File: src/rtl/pc_gen_if.sv
// pc_gen_if: fetch-side and control-side bundle of the next-PC generator.
// master is the generator, slave is the hazard/execute/imem environment.
interface pc_gen_if #(
    parameter int DATA_WIDTH = 32
);
    logic                  stall;
    logic                  redirect;
    logic [DATA_WIDTH-1:0] redirect_PC;
    logic                  fetch_ready;
    logic [DATA_WIDTH-1:0] PC;
    logic                  PC_valid;
    logic                  pred_taken;
    logic [DATA_WIDTH-1:0] pred_target;
    logic                  upd_en;
    logic [DATA_WIDTH-1:0] upd_PC;
    logic                  upd_taken;
    logic [DATA_WIDTH-1:0] upd_target;

    modport master (
        input  stall,
        input  redirect,
        input  redirect_PC,
        input  fetch_ready,
        input  upd_en,
        input  upd_PC,
        input  upd_taken,
        input  upd_target,
        output PC,
        output PC_valid,
        output pred_taken,
        output pred_target
    );

    modport slave (
        output stall,
        output redirect,
        output redirect_PC,
        output fetch_ready,
        output upd_en,
        output upd_PC,
        output upd_taken,
        output upd_target,
        input  PC,
        input  PC_valid,
        input  pred_taken,
        input  pred_target
    );
endinterface

File: src/rtl/pc_gen.sv
// pc_gen: fetch PC register with stall/redirect handling and an optional
// direct-mapped BTB, enabled by defining PC_GEN_BTB_EN.
module pc_gen #(
    parameter int                    DATA_WIDTH  = 32,
    parameter logic [DATA_WIDTH-1:0] RESET_PC    = '0,
    parameter int                    BTB_ENTRIES = 16
) (
    input logic      clk,
    input logic      rst,
    pc_gen_if.master bus
);
    // PC is held as a word address; the two low bits are always zero.
    localparam int WW = DATA_WIDTH - 2;

    typedef enum logic [1:0] {
        BOOT,
        RUN,
        HOLD
    } state_e;

    state_e        state_q;
    state_e        state_d;
    logic [WW-1:0] pc_q;
    logic [WW-1:0] pc_d;
    logic [WW-1:0] pc_inc;
    logic [WW-1:0] pred_w;
    logic          hit;
    logic          advance;

    assign pc_inc  = pc_q + WW'(1);
    assign advance = bus.fetch_ready && !bus.stall;

    always_comb begin
        state_d = state_q;
        pc_d    = pc_q;
        if (bus.redirect) begin
            state_d = RUN;
            pc_d    = bus.redirect_PC[DATA_WIDTH-1:2];
        end else begin
            unique case (state_q)
                BOOT: begin
                    state_d = RUN;
                end
                RUN, HOLD: begin
                    if (advance) begin
                        state_d = RUN;
                        pc_d    = pred_w;
                    end else begin
                        state_d = HOLD;
                    end
                end
                default: begin
                    state_d = BOOT;
                end
            endcase
        end
    end

    always_ff @(posedge clk) begin
        if (rst) begin
            state_q <= BOOT;
            pc_q    <= RESET_PC[DATA_WIDTH-1:2];
        end else begin
            state_q <= state_d;
            pc_q    <= pc_d;
        end
    end

    assign bus.PC          = {pc_q, 2'b00};
    assign bus.PC_valid    = (state_q != BOOT);
    assign bus.pred_taken  = hit;
    assign bus.pred_target = {pred_w, 2'b00};

`ifdef PC_GEN_BTB_EN
    localparam int IW = $clog2(BTB_ENTRIES);
    localparam int TW = WW - IW;

    logic [BTB_ENTRIES-1:0] valid_q;
    logic [BTB_ENTRIES-1:0] valid_d;
    logic [TW-1:0]          tag_q [BTB_ENTRIES];
    logic [WW-1:0]          tgt_q [BTB_ENTRIES];
    logic [WW-1:0]          up_w;
    logic [IW-1:0]          up_idx;
    logic [TW-1:0]          up_tag;
    logic [IW-1:0]          lk_idx;
    logic [TW-1:0]          lk_tag;
    logic                   unused_low;

    assign up_w   = bus.upd_PC[DATA_WIDTH-1:2];
    assign up_idx = up_w[IW-1:0];
    assign up_tag = up_w[WW-1:IW];
    assign lk_idx = pc_q[IW-1:0];
    assign lk_tag = pc_q[WW-1:IW];

    // Lookup reads registered contents, so a same-cycle update is not seen.
    assign hit    = valid_q[lk_idx] && (tag_q[lk_idx] == lk_tag);
    assign pred_w = hit ? tgt_q[lk_idx] : pc_inc;

    always_comb begin
        valid_d = valid_q;
        if (bus.upd_en) begin
            if (bus.upd_taken) begin
                valid_d[up_idx] = 1'b1;
            end else if (tag_q[up_idx] == up_tag) begin
                valid_d[up_idx] = 1'b0;
            end
        end
    end

    always_ff @(posedge clk) begin
        if (rst) begin
            valid_q <= '0;
        end else begin
            valid_q <= valid_d;
        end
    end

    always_ff @(posedge clk) begin
        if (!rst && bus.upd_en && bus.upd_taken) begin
            tag_q[up_idx] <= up_tag;
            tgt_q[up_idx] <= bus.upd_target[DATA_WIDTH-1:2];
        end
    end

    assign unused_low = ^{bus.upd_PC[1:0], bus.upd_target[1:0]};
`else
    localparam int unused_entries = BTB_ENTRIES;
    logic unused_upd;

    assign hit        = 1'b0;
    assign pred_w     = pc_inc;
    assign unused_upd = ^{bus.upd_en, bus.upd_PC,
                          bus.upd_taken, bus.upd_target};
`endif

    logic unused_rd;
    assign unused_rd = ^bus.redirect_PC[1:0];
endmodule

File: src/flat_wrapper.sv
// flat-port wrapper written by rule: the top's interface ports become plain ports
module pc_gen_flat 
#(
    parameter int                    DATA_WIDTH  = 32,
    parameter logic [DATA_WIDTH-1:0] RESET_PC    = '0,
    parameter int                    BTB_ENTRIES = 16
)
  (clk, rst, bus_stall, bus_redirect, bus_redirect_PC, bus_fetch_ready, bus_upd_en, bus_upd_PC, bus_upd_taken, bus_upd_target, bus_PC, bus_PC_valid, bus_pred_taken, bus_pred_target);
  pc_gen_if #(.DATA_WIDTH(DATA_WIDTH)) bus_i ();
  input logic clk;
  input logic rst;
  input wire logic [$bits(bus_i.stall)-1:0] bus_stall;
  input wire logic [$bits(bus_i.redirect)-1:0] bus_redirect;
  input wire logic [$bits(bus_i.redirect_PC)-1:0] bus_redirect_PC;
  input wire logic [$bits(bus_i.fetch_ready)-1:0] bus_fetch_ready;
  input wire logic [$bits(bus_i.upd_en)-1:0] bus_upd_en;
  input wire logic [$bits(bus_i.upd_PC)-1:0] bus_upd_PC;
  input wire logic [$bits(bus_i.upd_taken)-1:0] bus_upd_taken;
  input wire logic [$bits(bus_i.upd_target)-1:0] bus_upd_target;
  output wire logic [$bits(bus_i.PC)-1:0] bus_PC;
  output wire logic [$bits(bus_i.PC_valid)-1:0] bus_PC_valid;
  output wire logic [$bits(bus_i.pred_taken)-1:0] bus_pred_taken;
  output wire logic [$bits(bus_i.pred_target)-1:0] bus_pred_target;
  assign bus_i.stall = bus_stall;
  assign bus_i.redirect = bus_redirect;
  assign bus_i.redirect_PC = bus_redirect_PC;
  assign bus_i.fetch_ready = bus_fetch_ready;
  assign bus_i.upd_en = bus_upd_en;
  assign bus_i.upd_PC = bus_upd_PC;
  assign bus_i.upd_taken = bus_upd_taken;
  assign bus_i.upd_target = bus_upd_target;
  assign bus_PC = bus_i.PC;
  assign bus_PC_valid = bus_i.PC_valid;
  assign bus_pred_taken = bus_i.pred_taken;
  assign bus_pred_target = bus_i.pred_target;
  pc_gen #(.DATA_WIDTH(DATA_WIDTH), .RESET_PC(RESET_PC), .BTB_ENTRIES(BTB_ENTRIES)) u_core (.clk(clk), .rst(rst), .bus(bus_i));
endmodule
File: config.mk
export PLATFORM = ihp-sg13g2
export DESIGN_NAME = pc_gen_flat
export DESIGN_NICKNAME = d
export VERILOG_FILES = /design/src/rtl/pc_gen_if.sv /design/src/rtl/pc_gen.sv /design/src/flat_wrapper.sv
export SDC_FILE = /design/constraint.sdc
export NUM_CORES = 1
export LEC_CHECK = 0
export BUFFER_PORTS_ARGS = -buffer_cell sg13g2_buf_2
export CAP_MARGIN = 5
export CORE_UTILIZATION = 25
export DETAILED_ROUTE_END_ITERATION = 10
export PLACE_DENSITY = 0.53
export SLEW_MARGIN = 20
export SYNTH_ARGS = -nofsm -noshare
export SYNTH_HDL_FRONTEND = slang
export SYNTH_SLANG_ARGS = --single-unit
File: constraint.sdc
create_clock -name clk -period 4.2 [get_ports clk]
set_clock_uncertainty 0.1 [all_clocks]
set_input_delay 0.84 -clock clk [delete_from_list [all_inputs] [get_ports clk]]
set_output_delay 0.84 -clock clk [all_outputs]
set_load 0.03 [all_outputs]
==> results of run 1 <==
## per-layer routing
metal,vias to the layer above,track usage,part of all wire
Metal5,-,0,0
Metal4,0,0,0.013
Metal3,24,0.09031,0.44
Metal2,1062,0.1529,0.55
Metal1,1286,-,-
## synth_stat cells
library cell,number,area [sq um]
nand2_1,42,304.8
xnor2_1,39,566.1
dfrbpq_1,32,1568
o21ai_1,23,208.7
a21oi_1,21,190.5
xor2_1,17,246.8
buf_1,15,108.9
nor3_1,15,136.1
nor2_1,14,101.6
nand3_1,12,108.9
nor4_1,11,119.8
inv_1,9,48.99
nand4_1,9,97.98
and2_1,8,72.58
and4_1,4,58.06
and3_1,3,38.10
nor4_2,3,65.32
a221oi_1,2,29.03
buf_2,2,18.14
buf_4,2,29.03
nor2b_1,2,18.14
or4_1,2,29.03
mux2_1,1,18.14
mux2_2,1,19.96
nand2_2,1,10.89
nand2b_1,1,9.072
nand2b_2,1,14.52
nand3b_1,1,12.70
nor3_2,1,16.33
or2_1,1,9.072
tiehi,1,7.258
tielo,1,7.258
## metrics by stage
stage	power [W]	std cells	hold WS (ns)
after floorplan	0.0005328	332	0.3131
after global placement	0.0005861	422	0.2654
after detailed placement	0.0005877	422	0.2820
after CTS	0.0007464	431	0.2971
after global routing	0.0007742	431	0.3279
final	0.0007350	431	0.2874
## cells by family after synthesis
| family | Yosys count |
|---|---|
| flops | 32 |
| buf+inv | 28 |
| compound gates | 46 |
| other cells | 2 |
| mux | 2 |
| xor+xnor | 56 |
| simple gates | 131 |
## power breakdown
group | internal (W) | switching [W]
Sequential | 0.000433 | 0.0000191
Clock | 0.0000783 | 0.0000747
Combinational | 0.0000482 | 0.0000814
Total | 0.000559 | 0.000175
## worst min path at each step
| stage | start | end | cells after the start |
|---|---|---|---|
| floorplan | u_core.pc_q[23] | u_core.pc_q[23] | 2 |
| global placement | u_core.pc_q[23] | u_core.pc_q[23] | 2 |
| detailed placement | u_core.pc_q[23] | u_core.pc_q[23] | 2 |
| CTS | u_core.pc_q[23] | u_core.pc_q[23] | 2 |
| global route | u_core.pc_q[28] | u_core.pc_q[28] | 2 |
| finish | u_core.pc_q[29] | u_core.pc_q[29] | 2 |
## sequential cells by signal (all words and copies together) (netlist names)
register	count
u_core.state_q	2
u_core.pc_q	30
## critical path: stages (launching register included)
cell and delay (ns):
dfrbpq_1 0.29, nand4_1 0.33, or4_1 0.39, nor2_1 0.22, nand3_1 0.15, xnor2_1 0.11
buf_2 0.12
## cell type report
class | instances | area, sq um | share of cell area
multi-input cells | 235 | 2502 | 0.4565
flip-flops and latches | 32 | 1568 | 0.2860
repair buffers | 109 | 963.4 | 0.1758
tie cells | 37 | 268.5 | 0.04899
clock buffers | 9 | 130.6 | 0.02383
inverters | 9 | 48.99 | 0.008937
==> flow_summary_export.csv, run 1 <==
group,metric,value,unit
layout,syn2layout_area_growth,27.79,%
floorplanning,num_rows,34,
worst_setup_path,r2r_setup_slack,2.40,ns
floorplanning,core-area,0.01678,sq mm
cts,clock-sinks,32,
place,place.detailed.hpwl,9.545,mm
floorplanning,die_y,166.0,microns
worst_setup_path,worstPathRequired,3.26,ns
worst_setup_path,cp-start-kind,"flop",
route,antenna_left,0,
floorplanning,initial_core_util,0.2556,
place,dpl_worst_slack,1.635,ns
synth,synthSimpleGateAreaFrac,0.2851,
route,drt-total-wl,11.66,mm
cts,cts_tree,"done",
worst_setup_path,critPathKind,"reg -> out",
sta,max_freq,0.3595,GHz
route,vias,2372,
worst_setup_path,reg2reg_from,"u_core.pc_q[6]",
place,place.port_buffers,95,
sta,setup_ws,1.418,ns
global_route,grt_pass1_wl,18.19,mm
min_path,min_path_type,"reg -> reg",
cts,cts.path.max_buffers,2,
layout,mostFrequentLayoutCell,"buf_2",
cts,holdBufCountCts,0,
place,gp_congestion,0.5191,
sta,tightestPinTransition,0.3809,ns
sta,timing.final.crit_share,0.6623,
layout,drive_above_1_share,0.2575,
synth,netlist_instances,297,
global_route,grt_pass1_vias,2578,
cts,htree_levels,3,
layout,nets,536,
route,wl_metal3,5.137,mm
sta,rsz0062_at_grt,"no",
synth,synthXorXnorAreaFrac,0.1895,
worst_setup_path,cp.arrival,1.84,ns
synth,avgSynthCellArea,14.44,sq um
floorplanning,io_pins,169,
floorplanning,die_area,0.02755,sq mm
job,max-cap-violations,0,
global_route,grt_max_degree,9,
global_route,track_usage,0.05899,
route,first_pass_iters,4,
layout,fin_area,0.005481,sq mm
sta,hold_viol_final,0,
worst_setup_path,timing.rr.end,"u_core.pc_q[21]",
pwr,ir_worst_vdd,0.002779,V
pwr,leakage,719.1,nW
place,postPlaceCellArea,0.005351,sq mm
route,drc,0,
route,wl_metal2,6.362,mm
cts,postCtsSetupBuffers,0,
worst_setup_path,path_max_fanout,8,
cts,clock_latency,0.22,ns
floorplanning,die_w,166.0,microns
layout,n_antenna_cell,0,
route,first_iter_violations,91,
synth,synth-seq-cells,32,
synth,synth_compound_area_frac,0.09983,
sta,min_period,2.782,ns
pwr,power.density,134.1,mW/mm^2
synth,synth_cell_types,32,
route,via_per_inst,5.503,
cts,root_buffer,"buf_4",
sta,relSlewSlack,0.8481,
route,wl_metal4,157,microns
floorplanning,taps,0,
sta,drv_slew,0,
global_route,grt_overflow,0,
sta,finalSetupTns,0,ns
cts,clk_pin_slew_worst_paths,0.04,ns
global_route,antenna_found_initial,0,
cts,cts_made_buffers,9,
worst_setup_path,critPathLaunch,"u_core.pc_q[6]",
synth,synth_seq_area_share,0.3655,
worst_setup_path,crit_path_end,"bus_pred_target[25]",
worst_setup_path,worstSetupEndpointType,"primary output",
synth,synth_comb_area_leader,"simple AND/OR/NAND/NOR gates",
sta,drv_fanout,0,
synth,muxShareOfSynthArea,0.008883,
sta,setup_viol,0,
layout,n_fill_cell,1165,
layout,final_cell_mix,"buf_2, nand2_1, xnor2_1",
route,post_drt_wl_per_cell,27.05,microns
synth,yosysWarnings,1,
synth,synth_area,0.004289,sq mm
outcome,status,"finished, final reports clean",
layout,finish.utilization,0.3267,
cts,ctsResizeCount,0,
worst_setup_path,ff2ff_path_depth,5,
(Power assumes the default switching activity.)
==> inputs of run 2 (changes only) <==
--- a/config.mk
+++ b/config.mk
@@ -9,7 +9,7 @@
 export CAP_MARGIN = 5
 export CORE_UTILIZATION = 25
 export DETAILED_ROUTE_END_ITERATION = 10
-export PLACE_DENSITY = 0.53
+export PLACE_DENSITY = 0.55
 export SLEW_MARGIN = 20
 export SYNTH_ARGS = -nofsm -noshare
 export SYNTH_HDL_FRONTEND = slang
==> constraint.sdc (replaced) <==
create_clock -name clk -period 2.5 [get_ports clk]
set_clock_uncertainty 0.1 [all_clocks]
set_input_delay 0.5 -clock clk [delete_from_list [all_inputs] [get_ports clk]]
set_output_delay 0.5 -clock clk [all_outputs]
set_load 0.03 [all_outputs]
==> run 2 against run 1 <==
Cell count grew 1.4%. Die area stayed put. Power grew 68%. Sequential cell count unchanged. Combinational power up 69%. First-iteration DRC count is 41% higher. Register-to-register slack worse by 1.6 ns. Sequential power is 68% higher. Worst setup slack got worse by 1.2 ns. Clock power is 66% higher.
==> flow_summary_export.csv, run 2 (synthesis gave the netlist of run 1 again) <==
group,metric,value,unit
outcome,status,"finished, final reports clean",
sta,drv_slew,0,
worst_setup_path,cp_slowest_cell,"or4_2",
worst_setup_path,path_max_fanout,8,
place,dpl_worst_slack,0.3702,ns
sta,max_freq,0.4297,GHz
layout,n_fill_cell,1190,
layout,largest_reg_flops,30,
global_route,grt_pass1_wl,17.77,mm
global_route,track_usage,0.05771,
cts,clock_latency,0.22,ns
route,wl_metal4,115,microns
route,drc,0,
sta,min_period,2.327,ns
layout,syn2layout_area_growth,28.85,%
route,first_iter_violations,128,
worst_setup_path,worst-path-buf-inv,1,
route,antenna_left,0,
place,gp_congestion,0.5161,
floorplanning,io_pins,169,
layout,reg.largest.list,"u_core.pc_q (30), u_core.state_q (2)",
layout,drive_above_1_share,0.2563,
cts,cts_tree,"done",
worst_setup_path,reg2reg_from,"u_core.pc_q[1]",
floorplanning,core-area,0.01678,sq mm
worst_setup_path,timing.rr.end,"u_core.pc_q[25]",
floorplanning,initial_core_util,0.2556,
floorplanning,die_y,166.0,microns
floorplanning,num_rows,34,
cts,clk_pin_slew_worst_paths,0.04,ns
pwr,power.density,223.0,mW/mm^2
job,max-cap-violations,0,
sta,finalSetupTns,0,ns
worst_setup_path,worstSetupEndpointType,"primary output",
route,first_pass_iters,4,
worst_setup_path,critPathLaunch,"u_core.pc_q[7]",
sta,setup_ws,0.1730,ns
worst_setup_path,crit_path_end,"bus_pred_target[25]",
floorplanning,die_area,0.02755,sq mm
route,wl_metal2,6.453,mm
layout,top_register,"u_core.pc_q",
route,via_per_inst,5.435,
worst_setup_path,ff2ff_path_depth,7,
cts,clock-sinks,32,
floorplanning,die_w,166.0,microns
global_route,grt_pass1_vias,2568,
cts,cts_made_buffers,9,
worst_setup_path,r2r_setup_slack,0.80,ns
worst_setup_path,cp-start-kind,"flop",
route,drt-total-wl,11.62,mm
worst_setup_path,cp.arrival,1.73,ns
worst_setup_path,cp_slowest_stage_delay,0.40,ns
sta,hold_viol_final,0,
place,place.port_buffers,95,
place,place.detailed.hpwl,9.570,mm
global_route,grt_overflow,0,
sta,tightestPinTransition,0.3765,ns
min_path,min_path_type,"reg -> reg",
floorplanning,taps,0,
route,wl_metal3,5.053,mm
pwr,ir_worst_vdd,0.005802,V
sta,rsz0062_at_grt,"no",
layout,final_cell_mix,"buf_2, nand2_1, xnor2_1",
cts,htree_levels,3,
cts,root_buffer,"buf_4",
sta,timing.final.crit_share,0.9308,
layout,nets,542,
cts,cts.path.max_buffers,2,
worst_setup_path,crit_cells,6,
worst_setup_path,cpLargestDelayFamily,"simple AND/OR/NAND/NOR gates",
sta,setup_viol,0,
pwr,leakage,711.9,nW
global_route,antenna_found_initial,0,
worst_setup_path,path_cells,"nand4_1 > or4_2 > nor2_1 > nand3_1 > xnor2_1 > buf_2",
cts,postCtsSetupBuffers,0,
global_route,grt_max_degree,9,
layout,n_antenna_cell,0,
route,post_drt_wl_per_cell,26.59,microns
route,vias,2375,
sta,relSlewSlack,0.8498,
layout,mostFrequentLayoutCell,"buf_2",
worst_setup_path,worstPathRequired,1.90,ns
sta,drv_fanout,0,
worst_setup_path,critPathKind,"reg -> out",
-- run 2: report_power, final --
| part | total (W) | switching, W | internal [W] |
|---|---|---|---|
| sequential | 0.000758 | 0.0000308 | 0.000727 |
| clock | 0.000255 | 0.000123 | 0.000131 |
| combinational | 0.000220 | 0.000138 | 0.0000816 |
| total | 0.00123 | 0.000292 | 0.000940 |
-- run 2: worst register-to-register path, stage by stage (launching register included) --
cell and delay, ns:
dfrbpq_1 0.26, and4_1 0.31, nand3_1 0.16, buf_1 0.16, buf_1 0.18, nor4_1 0.21, xnor2_1 0.13, o21ai_1 0.07
-- run 2: metal layers --
layer / part of all wire / vias to the layer above / global-route usage
Metal5: 0 / - / 0
Metal4: 0.0099 / 0 / 0
Metal3: 0.43 / 24 / 0.09019
Metal2: 0.56 / 1065 / 0.1472
Metal1: - / 1286 / -
-- run 2: worst min path at each step --
stage / from / end / slack [ns] / cells after the start
after floorplan: u_core.pc_q[23] / u_core.pc_q[23] / 0.31 / 2
after global placement: u_core.pc_q[23] / u_core.pc_q[23] / 0.26 / 2
after detailed placement: u_core.pc_q[23] / u_core.pc_q[23] / 0.28 / 2
after CTS: u_core.pc_q[23] / u_core.pc_q[23] / 0.30 / 2
after global routing: u_core.pc_q[29] / u_core.pc_q[29] / 0.32 / 2
final: u_core.pc_q[23] / u_core.pc_q[23] / 0.29 / 2
-- run 2: final cells by class --
cell class                 instances  area [sq um]  area share
clock buffer                       9         130.6     0.02364
inverter                           9         48.99    0.008864
multi-input combinational        235          2504      0.4531
sequential                        32          1568      0.2837
tie                               37         268.5     0.04859
timing repair buffer             115          1007      0.1822
-- run 2: timing repair --
item | in CTS | in global routing
hold buffers | 0 | 0
gates resized for setup | 0 | 1
endpoints found under the setup margin | 0 | 1
-- run 2: through the flow --
| step | instances | instance area (sq um) | total power [W] | hold WS (ns) | util |
|---|---|---|---|---|---|
| after floorplan | 332 | 4543 | 0.0008951 | 0.3131 | - |
| after global placement | 428 | 5394 | 0.0009850 | 0.2629 | 0.3215 |
| after detailed placement | 428 | 5394 | 0.0009876 | 0.2841 | 0.3215 |
| after CTS | 437 | 5525 | 0.001247 | 0.2961 | 0.3293 |
| after global routing | 437 | 5527 | 0.001291 | 0.3229 | 0.3294 |
| final | 437 | 5527 | 0.001232 | 0.2906 | 0.3294 |
==> inputs of run 3 (changes only) <==
==> constraint.sdc (replaced) <==
create_clock -name clk -period 2.04 [get_ports clk]
set_clock_uncertainty 0.1 [all_clocks]
set_input_delay 0.408 -clock clk [delete_from_list [all_inputs] [get_ports clk]]
set_output_delay 0.408 -clock clk [all_outputs]
set_load 0.03 [all_outputs]
==> run 3 against run 2 <==
Clock power grew 24%. First-iteration DRC count shrank 30%. Die area is the same. Via count grew 3.3%. Global-route usage grew 0.082 points. Sequential share of layout area shrank 0.74 points. Worst setup slack lost 0.072 ns. Critical path depth grew 1.
==> flow_summary_export.csv, run 3 (synthesis gave the netlist of run 1 again) <==
group,metric,value,unit
outcome,status,"finished, final reports clean",
layout,reg.largest.list,"u_core.pc_q (30), u_core.state_q (2)",
route,drt-total-wl,11.91,mm
cts,clock-sinks,32,
sta,setup_ws,0.1006,ns
floorplanning,core-area,0.01678,sq mm
layout,mostFrequentLayoutCell,"buf_2",
cts,htree_levels,3,
layout,finish.utilization,0.3409,
worst_setup_path,path_max_fanout,6,
pwr,leakage,707.6,nW
worst_setup_path,ff2ff_path_depth,7,
place,place.port_buffers,95,
cts,clock_latency,0.22,ns
route,wl_metal2,6.572,mm
layout,n_antenna_cell,0,
place,dpl_worst_slack,0.1057,ns
global_route,track_usage,0.05852,
floorplanning,taps,0,
global_route,grt_pass1_vias,2545,
sta,whs,0.2418,ns
cts,cts.path.max_buffers,2,
floorplanning,initial_core_util,0.2556,
min_path,min_path_type,"in -> reg",
worst_setup_path,critPathKind,"reg -> out",
worst_setup_path,cp.arrival,1.43,ns
floorplanning,die_area,0.02755,sq mm
layout,final_cell_mix,"buf_2, nand2_1, xnor2_1",
place,gp_congestion,0.5116,
cts,root_buffer,"buf_4",
worst_setup_path,worstPathRequired,1.53,ns
sta,min_period,1.939,ns
global_route,grt_pass1_wl,17.89,mm
cts,clk_pin_slew_worst_paths,0.04,ns
layout,syn2layout_area_growth,33.38,%
cts,cts_made_buffers,9,
sta,max_freq,0.5156,GHz
sta,rsz0062_at_grt,"yes",
floorplanning,num_rows,34,
layout,largest_reg_flops,30,
sta,drv_fanout,0,
worst_setup_path,cp-start-kind,"flop",
layout,n_fill_cell,1155,
route,via_per_inst,5.346,
route,wl_metal4,216,microns
route,first_iter_violations,90,
route,wl_metal3,5.117,mm
route,first_pass_iters,4,
floorplanning,die_w,166.0,microns
min_path,hold_depth,3,
global_route,grt_max_degree,9,
route,vias,2454,
sta,tightestPinTransition,0.3804,ns
pwr,power.density,266.6,mW/mm^2
sta,drv_slew,0,
global_route,grt_overflow,0,
sta,setup_viol,0,
layout,nets,564,
worst_setup_path,worstSetupEndpointType,"primary output",
layout,top_register,"u_core.pc_q",
job,max-cap-violations,0,
route,post_drt_wl_per_cell,25.94,microns
sta,timing.final.crit_share,0.9507,
place,place.detailed.hpwl,9.768,mm
layout,drive_above_1_share,0.2767,
cts,holdBufCountCts,0,
pwr,ir_worst_vdd,0.002569,V
global_route,antenna_found_initial,0,
sta,relSlewSlack,0.8483,
route,antenna_left,0,
route,drc,0,
floorplanning,io_pins,169,
sta,hold_viol_final,0,
floorplanning,die_y,166.0,microns
cts,cts_tree,"done",
## run 3: worst paths after layout
path / slack (ns) / startpoint / to
worst max-delay path: 0.10 / u_core.pc_q[4] / bus_pred_target[31]
worst min-delay path: 0.24 / bus_redirect_PC[27] / u_core.pc_q[25]
worst max register to register: 0.25 / u_core.pc_q[3] / u_core.pc_q[20]
worst min register to register: 0.28 / u_core.pc_q[29] / u_core.pc_q[29]
## run 3: where the power goes
group | total (W) | internal (W) | switching, W
Combinational | 0.000285 | 0.000105 | 0.000179
Clock | 0.000317 | 0.000161 | 0.000155
Sequential | 0.000924 | 0.000893 | 0.0000310
## run 3: final cells by class
cell class                      instances  area [sq um]  share of cell area
Inverter                                9         50.80            0.008880
Clock buffer                            9         130.6             0.02284
Timing Repair Buffer                  137          1179              0.2062
Multi-Input combinational cell        235          2511              0.4389
Tie cell                               37         268.5             0.04694
Sequential cell                        32          1580              0.2762
## run 3: metal layers
metal,part of all wire,track usage,up-vias
Metal5,0,0,-
Metal4,0.018,0,0
Metal3,0.43,0.08919,32
Metal2,0.55,0.1523,1092
Metal1,-,-,1330
## run 3: critical path, cell delays in order (launching register included)
cell and delay (ns):
dfrbpq_2 0.20, nand4_1 0.18, or4_1 0.23, buf_4 0.11, nor3_2 0.15, nand3_1 0.12
xnor2_1 0.12, buf_2 0.12
## run 3: what timing repair did
| action | CTS | global route |
|---|---|---|
| setup buffers | 2 | 9 |
| pin swaps | 3 | 8 |
| gates resized for setup | 3 | 11 |
| endpoints found under the setup margin | 12 | 17 |
## run 3: through the flow
step	instance area, sq um	instances	total power, W	setup TNS (ns)
after floorplan	4543	332	0.001097	0
after global placement	5476	439	0.001211	0
after detailed placement	5476	439	0.001214	0
after CTS	5636	450	0.001538	0
after global routing	5721	459	0.001595	-0.09588
final	5721	459	0.001525	0
